### src/rtl/uart_paddle_rx.sv
// ============================================================================
//  Module   : uart_paddle_rx
//  Function : UART 8N1 receiver (8E1 when UART_RX_PARITY_EN is defined) and
//             paddle command decoder driving held, retriggerable direction levels.
//  Revision : 1.0  initial release
// ============================================================================
`default_nettype none

module uart_paddle_rx #(
    parameter int CLK_HZ      = 50000000,
    parameter int BAUD        = 115200,
    parameter int HOLD_CYCLES = 2500000
) (
    input  logic       clk,
    input  logic       rst,
    input  logic       uart_rx,
    output logic       rx_valid,
    output logic [7:0] rx_data,
    output logic       frame_err,
    output logic       p1_up,
    output logic       p1_down,
    output logic       p2_up,
    output logic       p2_down
);

    localparam int CLKS_PER_BIT = CLK_HZ / BAUD;
    localparam int BCW          = $clog2(CLKS_PER_BIT + 1);
    localparam int HCW          = $clog2(HOLD_CYCLES + 1);

    localparam logic [BCW-1:0] c_BIT_LAST  = BCW'(CLKS_PER_BIT - 1);
    localparam logic [BCW-1:0] c_HALF_LAST = BCW'(CLKS_PER_BIT / 2 - 1);
    localparam logic [HCW-1:0] c_HOLD      = HCW'(HOLD_CYCLES);
    localparam logic [HCW-1:0] c_HOLD_ONE  = HCW'(1);

    typedef enum logic [2:0] {
        S_IDLE   = 3'd0,
        S_START  = 3'd1,
        S_DATA   = 3'd2,
`ifdef UART_RX_PARITY_EN
        S_PARITY = 3'd3,
`endif
        S_STOP   = 3'd4,
        S_BREAK  = 3'd5
    } state_t;

    state_t           r_state;
    logic [1:0]       r_sync;
    logic [BCW-1:0]   r_cnt;
    logic [2:0]       r_bit_idx;
    logic [7:0]       r_shift;
    logic             w_rxs;
`ifdef UART_RX_PARITY_EN
    logic             r_par_bad;
`endif

    assign w_rxs = r_sync[1];

    // Receiver: every sample is taken mid-bit, anchored on the start-bit midpoint.
    always_ff @(posedge clk) begin
        if (rst) begin
            r_sync    <= 2'b11;
            r_state   <= S_IDLE;
            r_cnt     <= '0;
            r_bit_idx <= '0;
            r_shift   <= '0;
            rx_valid  <= 1'b0;
            frame_err <= 1'b0;
            rx_data   <= 8'h00;
`ifdef UART_RX_PARITY_EN
            r_par_bad <= 1'b0;
`endif
        end else begin
            r_sync    <= {r_sync[0], uart_rx};
            rx_valid  <= 1'b0;
            frame_err <= 1'b0;
            case (r_state)
                S_IDLE: begin
                    if (!w_rxs) begin
                        r_cnt   <= '0;
                        r_state <= S_START;
                    end
                end
                S_START: begin
                    if (r_cnt == c_HALF_LAST) begin
                        r_cnt <= '0;
                        if (w_rxs) begin
                            r_state <= S_IDLE;
                        end else begin
                            r_bit_idx <= '0;
                            r_state   <= S_DATA;
                        end
                    end else begin
                        r_cnt <= r_cnt + 1'b1;
                    end
                end
                S_DATA: begin
                    if (r_cnt == c_BIT_LAST) begin
                        r_cnt   <= '0;
                        r_shift <= {w_rxs, r_shift[7:1]};
                        if (r_bit_idx == 3'd7) begin
`ifdef UART_RX_PARITY_EN
                            r_state <= S_PARITY;
`else
                            r_state <= S_STOP;
`endif
                        end else begin
                            r_bit_idx <= r_bit_idx + 1'b1;
                        end
                    end else begin
                        r_cnt <= r_cnt + 1'b1;
                    end
                end
`ifdef UART_RX_PARITY_EN
                S_PARITY: begin
                    if (r_cnt == c_BIT_LAST) begin
                        r_cnt     <= '0;
                        r_par_bad <= (^r_shift) ^ w_rxs;
                        r_state   <= S_STOP;
                    end else begin
                        r_cnt <= r_cnt + 1'b1;
                    end
                end
`endif
                S_STOP: begin
                    if (r_cnt == c_BIT_LAST) begin
                        r_cnt <= '0;
                        if (w_rxs) begin
`ifdef UART_RX_PARITY_EN
                            if (r_par_bad) begin
                                frame_err <= 1'b1;
                            end else begin
                                rx_valid <= 1'b1;
                                rx_data  <= r_shift;
                            end
`else
                            rx_valid <= 1'b1;
                            rx_data  <= r_shift;
`endif
                            r_state <= S_IDLE;
                        end else begin
                            frame_err <= 1'b1;
                            r_state   <= S_BREAK;
                        end
                    end else begin
                        r_cnt <= r_cnt + 1'b1;
                    end
                end
                S_BREAK: begin
                    if (w_rxs) begin
                        r_state <= S_IDLE;
                    end
                end
                default: r_state <= S_IDLE;
            endcase
        end
    end

    // Hold counters: index 0 p1_up, 1 p1_down, 2 p2_up, 3 p2_down.
    logic           w_cmd_clr;
    logic [3:0]     w_cmd_load;
    logic [HCW-1:0] r_hold     [4];
    logic [HCW-1:0] w_hold_nxt [4];

    always_comb begin
        w_cmd_clr  = 1'b0;
        w_cmd_load = 4'b0000;
        if (rx_valid) begin
            case (rx_data)
                8'h77, 8'h57: w_cmd_load = 4'b0001;
                8'h73, 8'h53: w_cmd_load = 4'b0010;
                8'h69, 8'h49: w_cmd_load = 4'b0100;
                8'h6B, 8'h4B: w_cmd_load = 4'b1000;
                8'h20:        w_cmd_clr  = 1'b1;
                default:      w_cmd_load = 4'b0000;
            endcase
        end
    end

    // A load also clears the partner counter so a player's up/down never overlap.
    always_comb begin
        for (int i = 0; i < 4; i++) begin
            w_hold_nxt[i] = (r_hold[i] != '0) ? (r_hold[i] - c_HOLD_ONE) : '0;
        end
        if (w_cmd_clr) begin
            for (int i = 0; i < 4; i++) begin
                w_hold_nxt[i] = '0;
            end
        end else begin
            for (int i = 0; i < 4; i++) begin
                if (w_cmd_load[i]) begin
                    w_hold_nxt[i]     = c_HOLD;
                    w_hold_nxt[i ^ 1] = '0;
                end
            end
        end
    end

    always_ff @(posedge clk) begin
        if (rst) begin
            for (int i = 0; i < 4; i++) begin
                r_hold[i] <= '0;
            end
            p1_up   <= 1'b0;
            p1_down <= 1'b0;
            p2_up   <= 1'b0;
            p2_down <= 1'b0;
        end else begin
            for (int i = 0; i < 4; i++) begin
                r_hold[i] <= w_hold_nxt[i];
            end
            p1_up   <= (w_hold_nxt[0] != '0);
            p1_down <= (w_hold_nxt[1] != '0);
            p2_up   <= (w_hold_nxt[2] != '0);
            p2_down <= (w_hold_nxt[3] != '0);
        end
    end

endmodule

`default_nettype wire

### config.mk
export PLATFORM = ihp-sg13g2
export DESIGN_NAME = uart_paddle_rx
export DESIGN_NICKNAME = d
export VERILOG_FILES = /design/src/rtl/uart_paddle_rx.sv
export SDC_FILE = /design/constraint.sdc
export NUM_CORES = 1
export LEC_CHECK = 0
export BUFFER_PORTS_ARGS = -buffer_cell sg13g2_buf_2
export CORE_MARGIN = 20
export CORE_UTILIZATION = 45
export CTS_CLUSTER_SIZE = 5
export DETAILED_ROUTE_END_ITERATION = 12
export PLACE_DENSITY = 0.65
export SETUP_SLACK_MARGIN = 0.05
export SYNTH_ARGS = -nofsm -noshare
export SYNTH_HDL_FRONTEND = slang
export SYNTH_SLANG_ARGS = --single-unit
### constraint.sdc
create_clock -name clk -period 1.25 [get_ports clk]
set_input_delay 0.0625 -clock clk [delete_from_list [all_inputs] [get_ports clk]]
set_output_delay 0.0625 -clock clk [all_outputs]
set_load 0.02 [all_outputs]
# After elaboration in Yosys (flattened, before gate mapping)

Memories as Yosys holds them, arrays and structs flattened.
Index checks and enable logic that the tools add are counted.

Reduce and logical (&&, ||, !) cells: 22
Div/mod/pow operators: 0
Bitwise gates (word level): 6
Mux-type cells: 40
Equal/unequal tests: 24
$mul: 0
Shift operators: 0
Magnitude comparators: 0
Add/sub/neg operators: 6

Operators by type and width:

| kind                                               | count |
|---|---|
| two-way mux 22 bit                                 | 8 |
| two-way mux 44 bit                                 | 4 |
| nonzero test 22 bit                                | 8 |
| two-way mux 88 bit                                 | 1 |
| subtractor 22 x 1 -> 22 bit, second input constant | 4 |
| == test 8 x 7 -> 1 bit, second input constant      | 8 |
| two-way mux 3 bit                                  | 11 |
| two-way mux 9 bit                                  | 3 |
| one-hot mux 9 bit (3 select lines)                 | 1 |
| != test 2 bit, second input constant               | 8 |
| one-hot mux 4 bit (4 select lines)                 | 1 |
| one-hot mux 3 bit (5 select lines)                 | 1 |
| OR reduction 2 bit                                 | 5 |
| adder 9 x 1 -> 9 bit, second input constant        | 1 |
| == test 3 bit, second input constant               | 3 |
| == test 9 x 8 -> 1 bit, second input constant      | 1 |
| == test 9 bit, second input constant               | 1 |
| == test 8 x 6 -> 1 bit, second input constant      | 1 |
| two-way mux 1 bit                                  | 7 |
| one-hot mux 3 bit (2 select lines)                 | 1 |
| AND reduction 6 bit                                | 1 |
| AND reduction 5 bit                                | 1 |
| two-way mux 4 bit                                  | 1 |
| OR 1 bit                                           | 4 |
| other kinds (11)                                   | 13 |

Latch bits: 0
Memory bits (read-only): 0
Memories: 1
RAM bits: 88
Bits in registers: 39

Memories:

| memory | words | bits a word | rd ports | clocked after Yosys merged registers in | wr ports | RTL line | RTL |
|---|---|---|---|---|---|---|---|
| r_hold | 4     | 22          | 4        | 0                                       | 4        | 161      | `logic [HCW-1:0] r_hold [4];` |

# Depth between registers and ports, before layout

Gate-level depths: netlist of the first run.

Word-level depth: 8
Depth in mapped cells: 10

# Least setup slack after synthesis of the first run

No wires, ideal clock.

Path kind: register to register
From: memory r_hold[1][0] (netlist bit)
To: register p1_down
Arrival: 1202 ps
Setup time: 128 ps
Stages on the path, launching flop included: 9
Clock period less this slack: 1329 ps
Data required time: 1122 ps
Setup slack: -79 ps
Cell sequence: dfrbpq_1 -> buf_8 -> nor4_2 -> nand4_1 -> buf_4 -> nor4_2 -> xnor2_1 -> a21o_1 -> nand3_1

RTL lines:

| element              | RTL line | RTL |
|---|---|---|
| start, declared      | 161      |  |
| end signal, assigned | 212      | `p1_down <= (w_hold_nxt[1] != '0);` |
| end, declared        | 21       | `output logic p1_down,` |

==> results of run 1 <==
==> Yosys cell counts (4+ instances only) <==
library cell | instances | area [µm²]
buf_4 | 7 | 101.6
buf_2 | 13 | 117.9
nor4_1 | 24 | 261.3
nor2_1 | 91 | 660.4
or3_1 | 4 | 50.80
nand2b_1 | 24 | 217.7
dfrbpq_1 | 127 | 6222
a21o_1 | 8 | 101.6
or2_1 | 13 | 117.9
or4_1 | 9 | 130.6
nand2_1 | 69 | 500.8
nand3_1 | 23 | 208.7
a21oi_1 | 72 | 653.2
inv_1 | 16 | 87.09
xnor2_1 | 26 | 377.4
nor3_1 | 35 | 317.5
nand4_1 | 15 | 163.3
and2_1 | 13 | 117.9
nor4_2 | 5 | 108.9
nor2b_1 | 19 | 172.4
and3_1 | 5 | 63.50
buf_1 | 19 | 137.9
a221oi_1 | 4 | 58.06
o21ai_1 | 41 | 372.0
xor2_1 | 23 | 333.8
and4_1 | 6 | 87.09
==> cells by family after synthesis <==
kind of cell	count (synthesis)
AO/OA/AOI/OAI	127
other	1
flip-flops	127
XOR/XNOR	49
buffers and inverters	58
AND/OR/NAND/NOR	363
multiplexers	3
==> registers in the layout, indices dropped and copies added, names as in the netlist, 2 cells and up <==
name and cells:
r_hold 88, r_cnt 9, r_shift 8, rx_data 8, r_bit_idx 3, r_state 3, r_sync 2
==> timing repair <==
item | 4_1_cts | 5_1_grt
resized for setup | 64 | 126
setup endpoints to repair | 85 | 120
hold buffers | 2 | 0
setup buffers | 46 | 32
cloned | 0 | 0
hold endpoints to repair | 2 | 0
pin swaps | 53 | 89
==> how the worst min path moves through the flow <==
stage / startpoint / endpoint / slack (ps) / cells after the start
after detailed placement: uart_rx / r_sync[0]$_SDFF_PP1_ / 230 / 2
final: uart_rx / r_sync[0]$_SDFF_PP1_ / 220 / 3
after floorplan: uart_rx / r_sync[0]$_SDFF_PP1_ / 170 / 1
after global placement: uart_rx / r_sync[0]$_SDFF_PP1_ / 230 / 2
after CTS: uart_rx / r_sync[0]$_SDFF_PP1_ / 200 / 3
after global routing: uart_rx / r_sync[0]$_SDFF_PP1_ / 200 / 3
==> where the power goes <==
| group | switching (mW) | internal [mW] |
|---|---|---|
| logic | 2.77 | 2.65 |
| registers | 0.397 | 6.70 |
| clock network | 1.53 | 3.82 |
==> layer usage <==
layer,vias to the layer above,part of all wire
Metal1,3229,-
Metal2,2765,0.58
Metal3,147,0.39
Metal4,4,0.028
Metal5,-,0.00053
==> stage by stage <==
stage / power [mW] / setup slack [ps]
final: 17.88 / -66.88
after detailed placement: 11.13 / -86.03
after global routing: 18.73 / -175.7
after CTS: 17.17 / -50.45
after floorplan: 10.07 / -47.11
after global placement: 10.96 / -44.92
==> worst min-delay path, delay by kind of cell <==
family	cells	cell delay, ps
buffers and inverters	2	410
AND/OR/NAND/NOR	1	60
==> area by class of cell <==
class | instances | area, µm² | area share
flip-flops and latches | 127 | 6251 | 0.3700
multi-input cells | 542 | 6020 | 0.3563
repair buffers | 233 | 2077 | 0.1230
clock buffers | 53 | 1533 | 0.09074
tie cells | 127 | 921.7 | 0.05455
inverters | 16 | 87.09 | 0.005155
clock inverters | 1 | 5.443 | 0.0003222
==> results.md, run 1 <==
* Fraction of layout cells with a size suffix above 1 at 0.2548
* Critical path endpoint category: flip-flop
* TritonCTS sink count at ~130
* Crit path depth at 8
* CP required at 1500 ps
* Pwr/cell area at 1058 mW/mm²
* Metal3 Usage GRT at 0.1053
* CTS buffer count at around 50
* Slew @ Worst Pin at between 200 and 250 ps
* DIE AREA at just over 0.04 mm²
* Final Cell Area at 0.01690 mm²
* Metal3 wire len at 8928 µm
* # IOs at 17
* Worst r2r dst: r_hold[3][3]$_SDFF_PP0_
* DR iter-0 viols at 383
* Crit path max-delay family: simple AND/OR/NAND/NOR gates
* Gpl congestion at 0.4890
* Per-cell routed wire length at between 20 and 25 µm
* Hold crit path type: in2reg
* Port bufs at 16
* Max-fanout violation count at 1
* Crit-path cells: nor4_2 > buf_1 > nand4_1 > o21ai_1 > nand2_1 > nand3_1 > buf_8 > a21oi_1
* Finished Layout Cells at between 1000 and 1500
* Failing checks: fanout limit, setup timing
* Pre-antenna DRT Iters at 4
* Placed cells at between 900 and 1000
* Die width at 203.4 µm
* Final setup TNS at -1377 ps
* Beginning of the critical path: r_hold[3][16]$_SDFF_PP0_
* Tapcell Cnt at 0
* Commonest non-fill, non-tap cell in the layout: buf_1
* Final setup margin at -66.88 ps
* CP bufs+invs at 2
* Core Area at 0.02583 mm²
* Crit Path Category: reg2reg
* Main flop type after synthesis: dfrbpq_1
* Via Count at 6145
* Ys Warns at 1
* VDD IR-drop max at 14670 µV
* Total grt overflow at 0
* Metal4 routed WL at 650 µm
* Vias in the first global route at about 6100
* Commonest cells after routing, fill and taps aside: buf_1 (171), tiehi (127), dfrbpq_1 (111), nor2_1 (55), nand2_1 (47)
* CP max stage cell: nor4_2
* Unique masters post-synth at 34
* Fill cells at 1255
* Largest net degree at the start of global routing at 17
* Final slew viol count at 0
* Nets at around 1100
* Final Skew at 6.440 ps
* Fin crit share at 1.054
* Global-route layer with the greatest usage: Metal2
* Worst reg2reg path depth at 8
* Antenna Cells at 0
* Clock transition at the registers of the reported paths at 20 ps
* Finished Core Util at 0.6540
* Leak at 679.2 nW
* DRC at 0
* Simple-Gate Fraction of Synth Area at 0.2741
* Overall Global Routing Usage at 0.07213
* Post-synthesis cell area at 0.01201 mm²
* Layout area overhead at 40.71%
* Tmin final at around 1300 ps
* Slew margin rel. at 0.9019
* Reg2Reg Launch Point: r_hold[3][16]$_SDFF_PP0_
* Cell Area, Placed at roughly 0.014 mm²
* Syn Area/Cell at 16.49 µm²
* Hold Worst Slack at between 200 and 250 ps
* Final wirelength at 22850 µm
* Status: finished, violations left
* CP peak stage delay at 210 ps
* Cells after Synth at 728
* Fmax at 759.4 MHz
* Crit path to: r_hold[3][3]$_SDFF_PP0_
* CTS H-tree depth at 5
* Wl on Metal2 at between 10000 and 15000 µm
* Worst skew pair latency at 370 ps
* Seq/Total Area, Yosys at 0.5181
* Post-synthesis compound-gate area fraction at 0.1005
* Xor-xnor portion of the synthesized cell area at 0.05923
* R2R Setup Slk at -70 ps
* Initial core utilization at 0.4648
* Max-cap violations at 0
* Root Buffer: buf_8
* Mux share of post-synthesis cell area at 0.004533
* CP Max Fanout at 8
* CTS tree: done
* Grt Metal2 use at 0.1930
* Final hold vios at 0
* RSZ-0062 raised after global routing: yes
* ANT nets after route at 0
* Row count at 42
* Largest family of logic cells by synthesized area: simple AND/OR/NAND/NOR gates
* Worst setup SP type: flip-flop
* Crit path DAT at 1560 ps
* Hpwl dp at around 16000 µm
* Initial antenna violation count at 0
* Die height at 203.4 µm
* Final Setup Violations at 35
* Metal4 usage at 0.0002124
* DR vias/cell at 5.591
* First-pass GRT wire length at 36080 µm
* Max Buffers Root-to-Sink at 3
* Register bit count reported by yosys at 127
No activity file was read; power rests on OpenSTA's default activity.
==> run 2: changes to the inputs <==
--- a/config.mk
+++ b/config.mk
@@ -5,12 +5,12 @@
 export SDC_FILE = /design/constraint.sdc
 export NUM_CORES = 1
 export LEC_CHECK = 0
+export ABC_AREA = 1
 export BUFFER_PORTS_ARGS = -buffer_cell sg13g2_buf_2
 export CORE_MARGIN = 20
 export CORE_UTILIZATION = 45
 export CTS_CLUSTER_SIZE = 5
 export DETAILED_ROUTE_END_ITERATION = 12
-export PLACE_DENSITY = 0.65
 export SETUP_SLACK_MARGIN = 0.05
 export SYNTH_ARGS = -nofsm -noshare
 export SYNTH_HDL_FRONTEND = slang
==> constraint.sdc (replaced) <==
create_clock -name clk -period 1.69 [get_ports clk]
set_input_delay 0.0845 -clock clk [delete_from_list [all_inputs] [get_ports clk]]
set_output_delay 0.0845 -clock clk [all_outputs]
set_load 0.02 [all_outputs]
==> run 2 against run 1 <==
  * The flow still finishes with violations (fanout limit, setup timing)
  * Largest cell class unchanged
  * Fmax decreased by 43%
  * Largest power group is now combinational logic
  * Design area increased by 8.4%
  * Critical path depth increased by 19
  * Hold slack improved by 41 ps
  * Sequential share of layout area decreased by 3.0 points
  * Synthesized area increased by 4.7%
  * Clock power decreased by 27%
==> results.md, run 2 <==
* DR iter-0 viols at 389 (was 383)
* Status: finished, violations left (unchanged)
* Max-cap violations at 0 (unchanged)
* Worst setup SP type: flip-flop (unchanged)
* Main flop type after synthesis: dfrbpq_1 (unchanged)
* Hold crit path type: in2reg (unchanged)
* ANT nets after route at 0 (unchanged)
* Worst reg2reg path depth at 27 (was 8)
* Commonest non-fill, non-tap cell in the layout: buf_1 (unchanged)
* Register bit count reported by yosys at 127 (unchanged)
* Leak at 667.8 nW (was 679.2 nW)
* Syn Area/Cell at 14.64 µm² (was 16.49 µm²)
* DIE AREA at 0.04292 mm² (was 0.04135 mm²)
* Largest net degree at the start of global routing at 17 (unchanged)
* Unique masters post-synth at 29 (was 34)
* Max FFs per register at 88 (unchanged)
* DR vias/cell at 5.052 (was 5.591)
* Seq/Total Area, Yosys at 0.4947 (was 0.5181)
* Commonest cells post-synth: dfrbpq_1 (127), nand2_1 (120), inv_1 (109) (was dfrbpq_1 (127), nor2_1 (91), a21oi_1 (72))
* Crit Path Category: reg2reg (unchanged)
* Pre-antenna DRT Iters at 4 (unchanged)
* R2R Setup Slk at -620 ps (was -70 ps)
* Most used cell, CP: buf_1
* Gpl congestion at 0.4879 (was 0.4890)
* Crit path DAT at 2570 ps (was 1560 ps)
* Final hold vios at 0 (unchanged)
* CTS H-tree depth at 5 (unchanged)
* Top reg by flops: r_hold (unchanged)
* # IOs at 17 (unchanged)
* Hpwl dp at 16480 µm (was 15660 µm)
* Overall Global Routing Usage at 0.07419 (was 0.07213)
* Hold Worst Slack at 261.3 ps (was 219.9 ps)
* Final Skew at 4.775 ps (was 6.440 ps)
* Core Area at 0.02707 mm² (was 0.02583 mm²)
* Per-cell routed wire length at 18.40 µm (was 20.79 µm)
* CP max stage cell: dfrbpq_2 (was nor4_2)
* Slew margin rel. at 0.8748 (was 0.9019)
* Tapcell Cnt at 0 (unchanged)
* Tmin final at 2313 ps (was 1317 ps)
* CP peak stage delay at 180 ps (was 210 ps)
* Root Buffer: buf_8 (unchanged)
* Total grt overflow at 0 (unchanged)
* Pwr/cell area at 907.2 mW/mm² (was 1058 mW/mm²)
* Fraction of layout cells with a size suffix above 1 at 0.2087 (was 0.2548)
* Failing checks: fanout limit, setup timing (unchanged)
* Fmax at 432.4 MHz (was 759.4 MHz)
* Antenna Cells at 0 (unchanged)
* Final slew viol count at 0 (unchanged)
* Vias in the first global route at 6678 (was 6059)
* Via Count at 6754 (was 6145)
* Synth area leaders: dfrbpq_1 (49%), nand2_1 (6.9%), nor2_1 (5.7%) (was dfrbpq_1 (52%), nor2_1 (5.5%), a21oi_1 (5.4%))
* Clock transition at the registers of the reported paths at 20 ps (about the same)
* First-pass GRT wire length at 37790 µm (was 36080 µm)
* Critical path endpoint category: flip-flop (unchanged)
* Die height at 207.2 µm (was 203.4 µm)
* Count leader, synth: dfrbpq_1 (unchanged)
* Initial antenna violation count at 0 (unchanged)
* Commonest cells after routing, fill and taps aside: buf_1 (262), tiehi (127), dfrbpq_1 (121), inv_1 (108), nand2_1 (77) (was buf_1 (171), tiehi (127), dfrbpq_1 (111), nor2_1 (55), nand2_1 (47))
* Fill cells at 1360 (was 1255)
* Max-fanout violation count at 1 (unchanged)
* Final setup margin at -622.6 ps (was -66.88 ps)
* RSZ-0062 raised after global routing: yes (unchanged)
* Initial core utilization at 0.4645 (was 0.4648)
* Fin crit share at 1.368 (was 1.054)
* CTS tree: done (unchanged)
* Final wirelength at 24600 µm (was 22850 µm)
* DRC at 0 (unchanged)
* Layout area overhead at 45.68% (was 40.71%)
* Slew @ Worst Pin at 314.0 ps (was 246.0 ps)
* Final Total Pwr at 16.62 mW (was 17.88 mW)
* Cells after Synth at 859 (was 728)
* Min-Delay Path Depth at 3 (unchanged)
* Top flop regs: r_hold (88), r_cnt (9) (unchanged)
* Yosys top cell area share at 0.4947 (was 0.5181)
* CP Max Fanout at 3 (was 8)
* CP required at 1940 ps (was 1500 ps)
* VDD IR-drop max at 15130 µV (was 14670 µV)
* Worst skew pair latency at 370 ps (about the same)
* Post-synthesis cell area at 0.01258 mm² (was 0.01201 mm²)
* Die width at 207.2 µm (was 203.4 µm)
* Biggest area consumer among synthesized cells: dfrbpq_1 (unchanged)
* Row count at 43 (was 42)
* Final Setup Violations at 91 (was 35)
* Ys Warns at 1 (unchanged)
* TritonCTS sink count at 127 (unchanged)
* Max Buffers Root-to-Sink at 3 (unchanged)
* Pre-CTS setup slack at -408.0 ps (was -86.03 ps)
* Port bufs at 16 (unchanged)
* CTS buffer count at 49 (unchanged)
* Nets at 1339 (was 1099)
## run 2: cell count changes after synthesis, moves of 12 or more
cell and delta:
inv_1 +93, nand2_1 +51, nand3_1 +21, and3_1 +18
xor2_1 -17, a21oi_1 -15, nor4_1 -15, nand2b_1 -14
o21ai_1 +14, nor3_1 +13, xnor2_1 +13, nor2_2 +12
or2_1 -12
## run 2: what timing repair did
item	in CTS	in global routing
hold endpoints to repair	6	0
resized for setup	56	98
setup buffers	69	80
pin swaps	37	35
hold buffers	2	0
endpoints found under the setup margin	92	96
## run 2: through the flow
step,instance area (µm²),setup TNS [ps],util,std cells
2_1_floorplan,13850,-23430,-,985
3_3_place_gp,15170,-9353,0.5604,1174
3_5_place_dp,15170,-13550,0.5604,1174
4_1_cts,17490,-11640,0.6459,1291
5_1_grt,18320,-35460,0.6767,1337
6_report,18320,-19520,0.6767,1337
## run 2: cell type report
cell class / count / area [µm²] / share of cell area
sequential: 127 / 6232 / 0.3402
clock buffer: 51 / 1519 / 0.08290
tie: 127 / 921.7 / 0.05031
inverter: 113 / 640.5 / 0.03496
multi-input combinational: 588 / 6006 / 0.3278
clock inverter: 1 / 5.443 / 0.0002971
timing repair buffer: 330 / 2996 / 0.1635
## run 2: cell families after synthesis
family,after synthesis,share of synthesized area
and+or+nand+nor,427,0.2969
buffers and inverters,143,0.07070
DFF,127,0.4947
AOI/OAI and AO/OA,116,0.08512
xor gates and xnor gates,45,0.05194
other,1,0.0005771
## run 2: report_power, final
group          internal [mW]  total, mW  switching [mW]
Sequential              5.17       5.49           0.320
Combinational           3.53       7.21            3.68
Clock                   2.81       3.92            1.10
Total                   11.5       16.6            5.10
## run 2: final timing paths
| kind | to | from |
|---|---|---|
| setup / recovery | p1_down$_SDFF_PP0_ | r_hold[1][1]$_SDFF_PP0_ |
| hold / removal | r_sync[0]$_SDFF_PP1_ | uart_rx |
| setup reg to reg | p1_down$_SDFF_PP0_ | r_hold[1][1]$_SDFF_PP0_ |
| hold reg to reg | r_sync[1]$_SDFF_PP1_ | r_sync[0]$_SDFF_PP1_ |
## run 2: per-layer routing
metal	up-vias	track usage	wire length, µm	share of wire
Metal1	3712	-	-	-
Metal2	2896	0.1904	14030	0.57
Metal3	146	0.1148	9821	0.40
Metal4	0	0	750	0.030
Metal5	-	0	0	0
## run 2: critical path: cells and delay by family, from the launching register on
kind | cells | cell delay (ps)
buffers and inverters | 17 | 1210
AO/OA/AOI/OAI | 1 | 130
AND/OR/NAND/NOR | 9 | 680
flip-flops | 1 | 180
==> run 3: changes to the inputs <==
--- a/config.mk
+++ b/config.mk
@@ -6,11 +6,12 @@
 export NUM_CORES = 1
 export LEC_CHECK = 0
 export ABC_AREA = 1
-export BUFFER_PORTS_ARGS = -buffer_cell sg13g2_buf_2
+export ABC_CLOCK_PERIOD_IN_PS = 1690
 export CORE_MARGIN = 20
 export CORE_UTILIZATION = 45
 export CTS_CLUSTER_SIZE = 5
 export DETAILED_ROUTE_END_ITERATION = 12
+export DONT_BUFFER_PORTS = 1
 export SETUP_SLACK_MARGIN = 0.05
 export SYNTH_ARGS = -nofsm -noshare
 export SYNTH_HDL_FRONTEND = slang
==> run 3 against run 2 <==
  * The flow still finishes with violations (fanout limit, setup timing)
  * Critical path depth down 8
  * Count of clock-buffer cells in the layout up 2
  * Utilization down 0.85 points
  * Fmax up 4.2%
  * Register-to-register slack better by 90 ps
  * Routed wire length down 2.7%
  * Combinational power down 6.1%
  * Design area down 1.3%
  * Hold slack worse by 260 ps
  * Flip-flop and latch count unchanged
  * Final cell count down 2.5%
==> results.md, run 3 (synthesis gave the netlist of run 2 again) <==
* CTS buffer count at 49 (unchanged)
* DIE AREA at 0.04292 mm² (unchanged)
* Max-fanout violation count at 3 (was 1)
* CP Max Fanout at 8 (was 3)
* R2R Setup Slk at -530 ps (was -620 ps)
* Worst skew pair latency at 370 ps (about the same)
* Fmax at 450.5 MHz (was 432.4 MHz)
* Commonest cells after routing, fill and taps aside: buf_1 (233), tiehi (127), dfrbpq_1 (121), inv_1 (108), nand2_1 (82) (was buf_1 (262), tiehi (127), dfrbpq_1 (121), inv_1 (108), nand2_1 (77))
* Part of the power in combinational logic at 0.417 (was 0.434)
* Fill cells at 1329 (was 1360)
* VDD IR-drop max at 17730 µV (was 15130 µV)
* Final hold vios at 0 (unchanged)
* Nets at 1303 (was 1339)
* ANT nets after route at 0 (unchanged)
* Gpl congestion at 0.4958 (was 0.4879)
* Tapcell Cnt at 0 (unchanged)
* Core Area at 0.02707 mm² (unchanged)
* Crit Path Category: reg2reg (unchanged)
* Finished Core Util at 0.6682 (was 0.6767)
* Fin crit share at 1.313 (was 1.368)
* Sw Ratio at 0.3015 (was 0.3069)
* DR iter-0 viols at 303 (was 389)
* Failing checks: fanout limit, setup timing (unchanged)
* Clock transition at the registers of the reported paths at 20 ps (about the same)
* # IOs at 17 (unchanged)
* Psw at 4.891 mW (was 5.100 mW)
* Initial core utilization at 0.4645 (unchanged)
* Fraction of layout cells with a size suffix above 1 at 0.1934 (was 0.2087)
* CP required at 1940 ps (about the same)
* Total grt overflow at 0 (unchanged)
* Reg2Reg Launch Point: r_hold[1][0]$_SDFF_PP0_ (was r_hold[1][1]$_SDFF_PP0_)
* Max FFs per register at 88 (unchanged)
* Max-cap violations at 0 (unchanged)
* Per-cell routed wire length at 18.37 µm (was 18.40 µm)
* Vias in the first global route at 6527 (was 6678)
* Critical path endpoint category: flip-flop (unchanged)
* Max Buffers Root-to-Sink at 3 (unchanged)
* Final wirelength at 23930 µm (was 24600 µm)
* Multi-input logic area at 0.005939 mm² (was 0.006006 mm²)
* Hold crit path type: in2reg (unchanged)
* Worst setup SP type: flip-flop (unchanged)
* Crit path DAT at 2470 ps (was 2570 ps)
* Worst Min Path Start: rst (was uart_rx)
* Status: finished, violations left (unchanged)
* Finished Layout Cells at 1303 (was 1337)
* Layout area overhead at 43.85% (was 45.68%)
* CTS tree: done (unchanged)
* DR vias/cell at 4.987 (was 5.052)
* Final Setup Violations at 88 (was 91)
* Antenna Cells at 0 (unchanged)
* DRC at 0 (unchanged)
* TritonCTS sink count at 127 (unchanged)
* Initial antenna violation count at 0 (unchanged)
* Overall Global Routing Usage at 0.07414 (was 0.07419)
* Clock power share at 0.245 (was 0.236)
* Final Skew at 7.614 ps (was 4.775 ps)
* RSZ-0062 raised after global routing: yes (unchanged)
* Largest net degree at the start of global routing at 69 (was 17)
* Leak at 692.3 nW (was 667.8 nW)
* Top flop regs: r_hold (88), r_cnt (9) (unchanged)
* Tmin final at 2220 ps (was 2313 ps)
* Placed cells at 1166 (was 1174)
* Worst r2r dst: p1_down$_SDFF_PP0_ (unchanged)
* Hold Worst Slack at 3.907 ps (was 261.3 ps)
* Top reg by flops: r_hold (unchanged)
* First-pass GRT wire length at 37400 µm (was 37790 µm)
* Row count at 43 (unchanged)
* Die height at 207.2 µm (unchanged)
* Pwr/cell area at 896.8 mW/mm² (was 907.2 mW/mm²)
* Pre-CTS setup slack at -500.0 ps (was -408.0 ps)
* Final setup margin at -529.8 ps (was -622.6 ps)
* Slew margin rel. at 0.8785 (was 0.8748)
* Worst reg2reg path depth at 19 (was 27)
* Crit path to: p1_down$_SDFF_PP0_ (unchanged)
* Pint at 11.33 mW (was 11.52 mW)
* Pre-antenna DRT Iters at 4 (unchanged)
* Port bufs at 0 (was 16)
* Die width at 207.2 µm (unchanged)
* Seq pwr share at 0.338 (was 0.331)
* Reg area at 0.006232 mm² (unchanged)
* Min-Delay Path Depth at 4 (was 3)
* CTS H-tree depth at 5 (unchanged)
* Via Count at 6498 (was 6754)
* Commonest non-fill, non-tap cell in the layout: buf_1 (unchanged)
* Slew @ Worst Pin at 304.6 ps (was 314.0 ps)
* Final slew viol count at 0 (unchanged)
* Hpwl dp at 15880 µm (was 16480 µm)
* Root Buffer: buf_8 (unchanged)
* Beginning of the critical path: r_hold[1][0]$_SDFF_PP0_ (was r_hold[1][1]$_SDFF_PP0_)
[run 3: cell count changes in the layout (fill, tap and decap cells not counted), sizes merged]
cell / delta
buf: -37
dlygate4sd3: +3
[run 3: worst min-delay path by stage]
| stage | end | slack, ps |
|---|---|---|
| 3_5_place_dp | r_hold[3][0]$_SDFF_PP0_ | 170 |
| 6_report | r_shift[4]$_SDFFE_PP0P_ | 4 |
| 2_1_floorplan | r_sync[0]$_SDFF_PP1_ | 180 |
| 3_3_place_gp | r_hold[3][0]$_SDFF_PP0_ | 170 |
| 4_1_cts | rx_valid$_SDFF_PP0_ | -220 |
| 5_1_grt | r_shift[4]$_SDFFE_PP0P_ | 0.8 |
[run 3: metrics by stage]
| step | cell area, µm² | setup TNS (ps) | power [mW] |
|---|---|---|---|
| 6_report | 18090 | -18650 | 16.22 |
| 5_1_grt | 18090 | -34760 | 17.23 |
| 4_1_cts | 17390 | -12810 | 15.45 |
| 3_5_place_dp | 15080 | -15770 | 10.81 |
| 3_3_place_gp | 15080 | -13450 | 10.75 |
| 2_1_floorplan | 13850 | -23430 | 9.225 |
[run 3: metal layers]
metal | up-vias | wire length (µm) | track usage
Metal5 | - | 4 | 0
Metal4 | 2 | 474 | 0
Metal3 | 105 | 9982 | 0.1156
Metal2 | 2738 | 13470 | 0.1892
Metal1 | 3653 | - | -
[run 3: power groups by stage]
stage	clock network, mW	logic [mW]	registers (mW)
2_1_floorplan	0	3.78	5.45
3_3_place_gp	0	5.27	5.49
3_5_place_dp	0	5.32	5.50
4_1_cts	4.02	5.97	5.47
5_1_grt	4.19	7.51	5.54
6_report	3.97	6.77	5.48
[run 3: layout make-up]
type / instances / share of cell area
tie: 127 / 0.05095
inverter: 113 / 0.03541
sequential: 127 / 0.3445
timing repair buffer: 294 / 0.1558
multi-input combinational: 588 / 0.3283
clock inverter: 1 / 0.0003009
clock buffer: 53 / 0.08475
[run 3: critical path, stage by stage (launching register included)]
cell	delay, ps
dfrbpq_2	180
nor2_2	70
nand4_1	110
buf_2	120
nor3_2	120
buf_1	100
nand4_1	120
nor3_2	120
nand4_1	160
nor3_2	120
nand3_1	160
nor3_2	130
nor3_2	90
buf_8	100
o21ai_1	40
nand2_1	80
nor2_1	80
nand2_2	70
nor2_1	60
nor2b_1	40
[run 3: what timing repair did]
item | CTS | global route
hold endpoints to repair | 71 | 65
gates resized for setup | 58 | 79
hold buffers | 4 | 4
pin swaps | 27 | 17
endpoints found under the setup margin | 91 | 97
setup buffers | 62 | 48
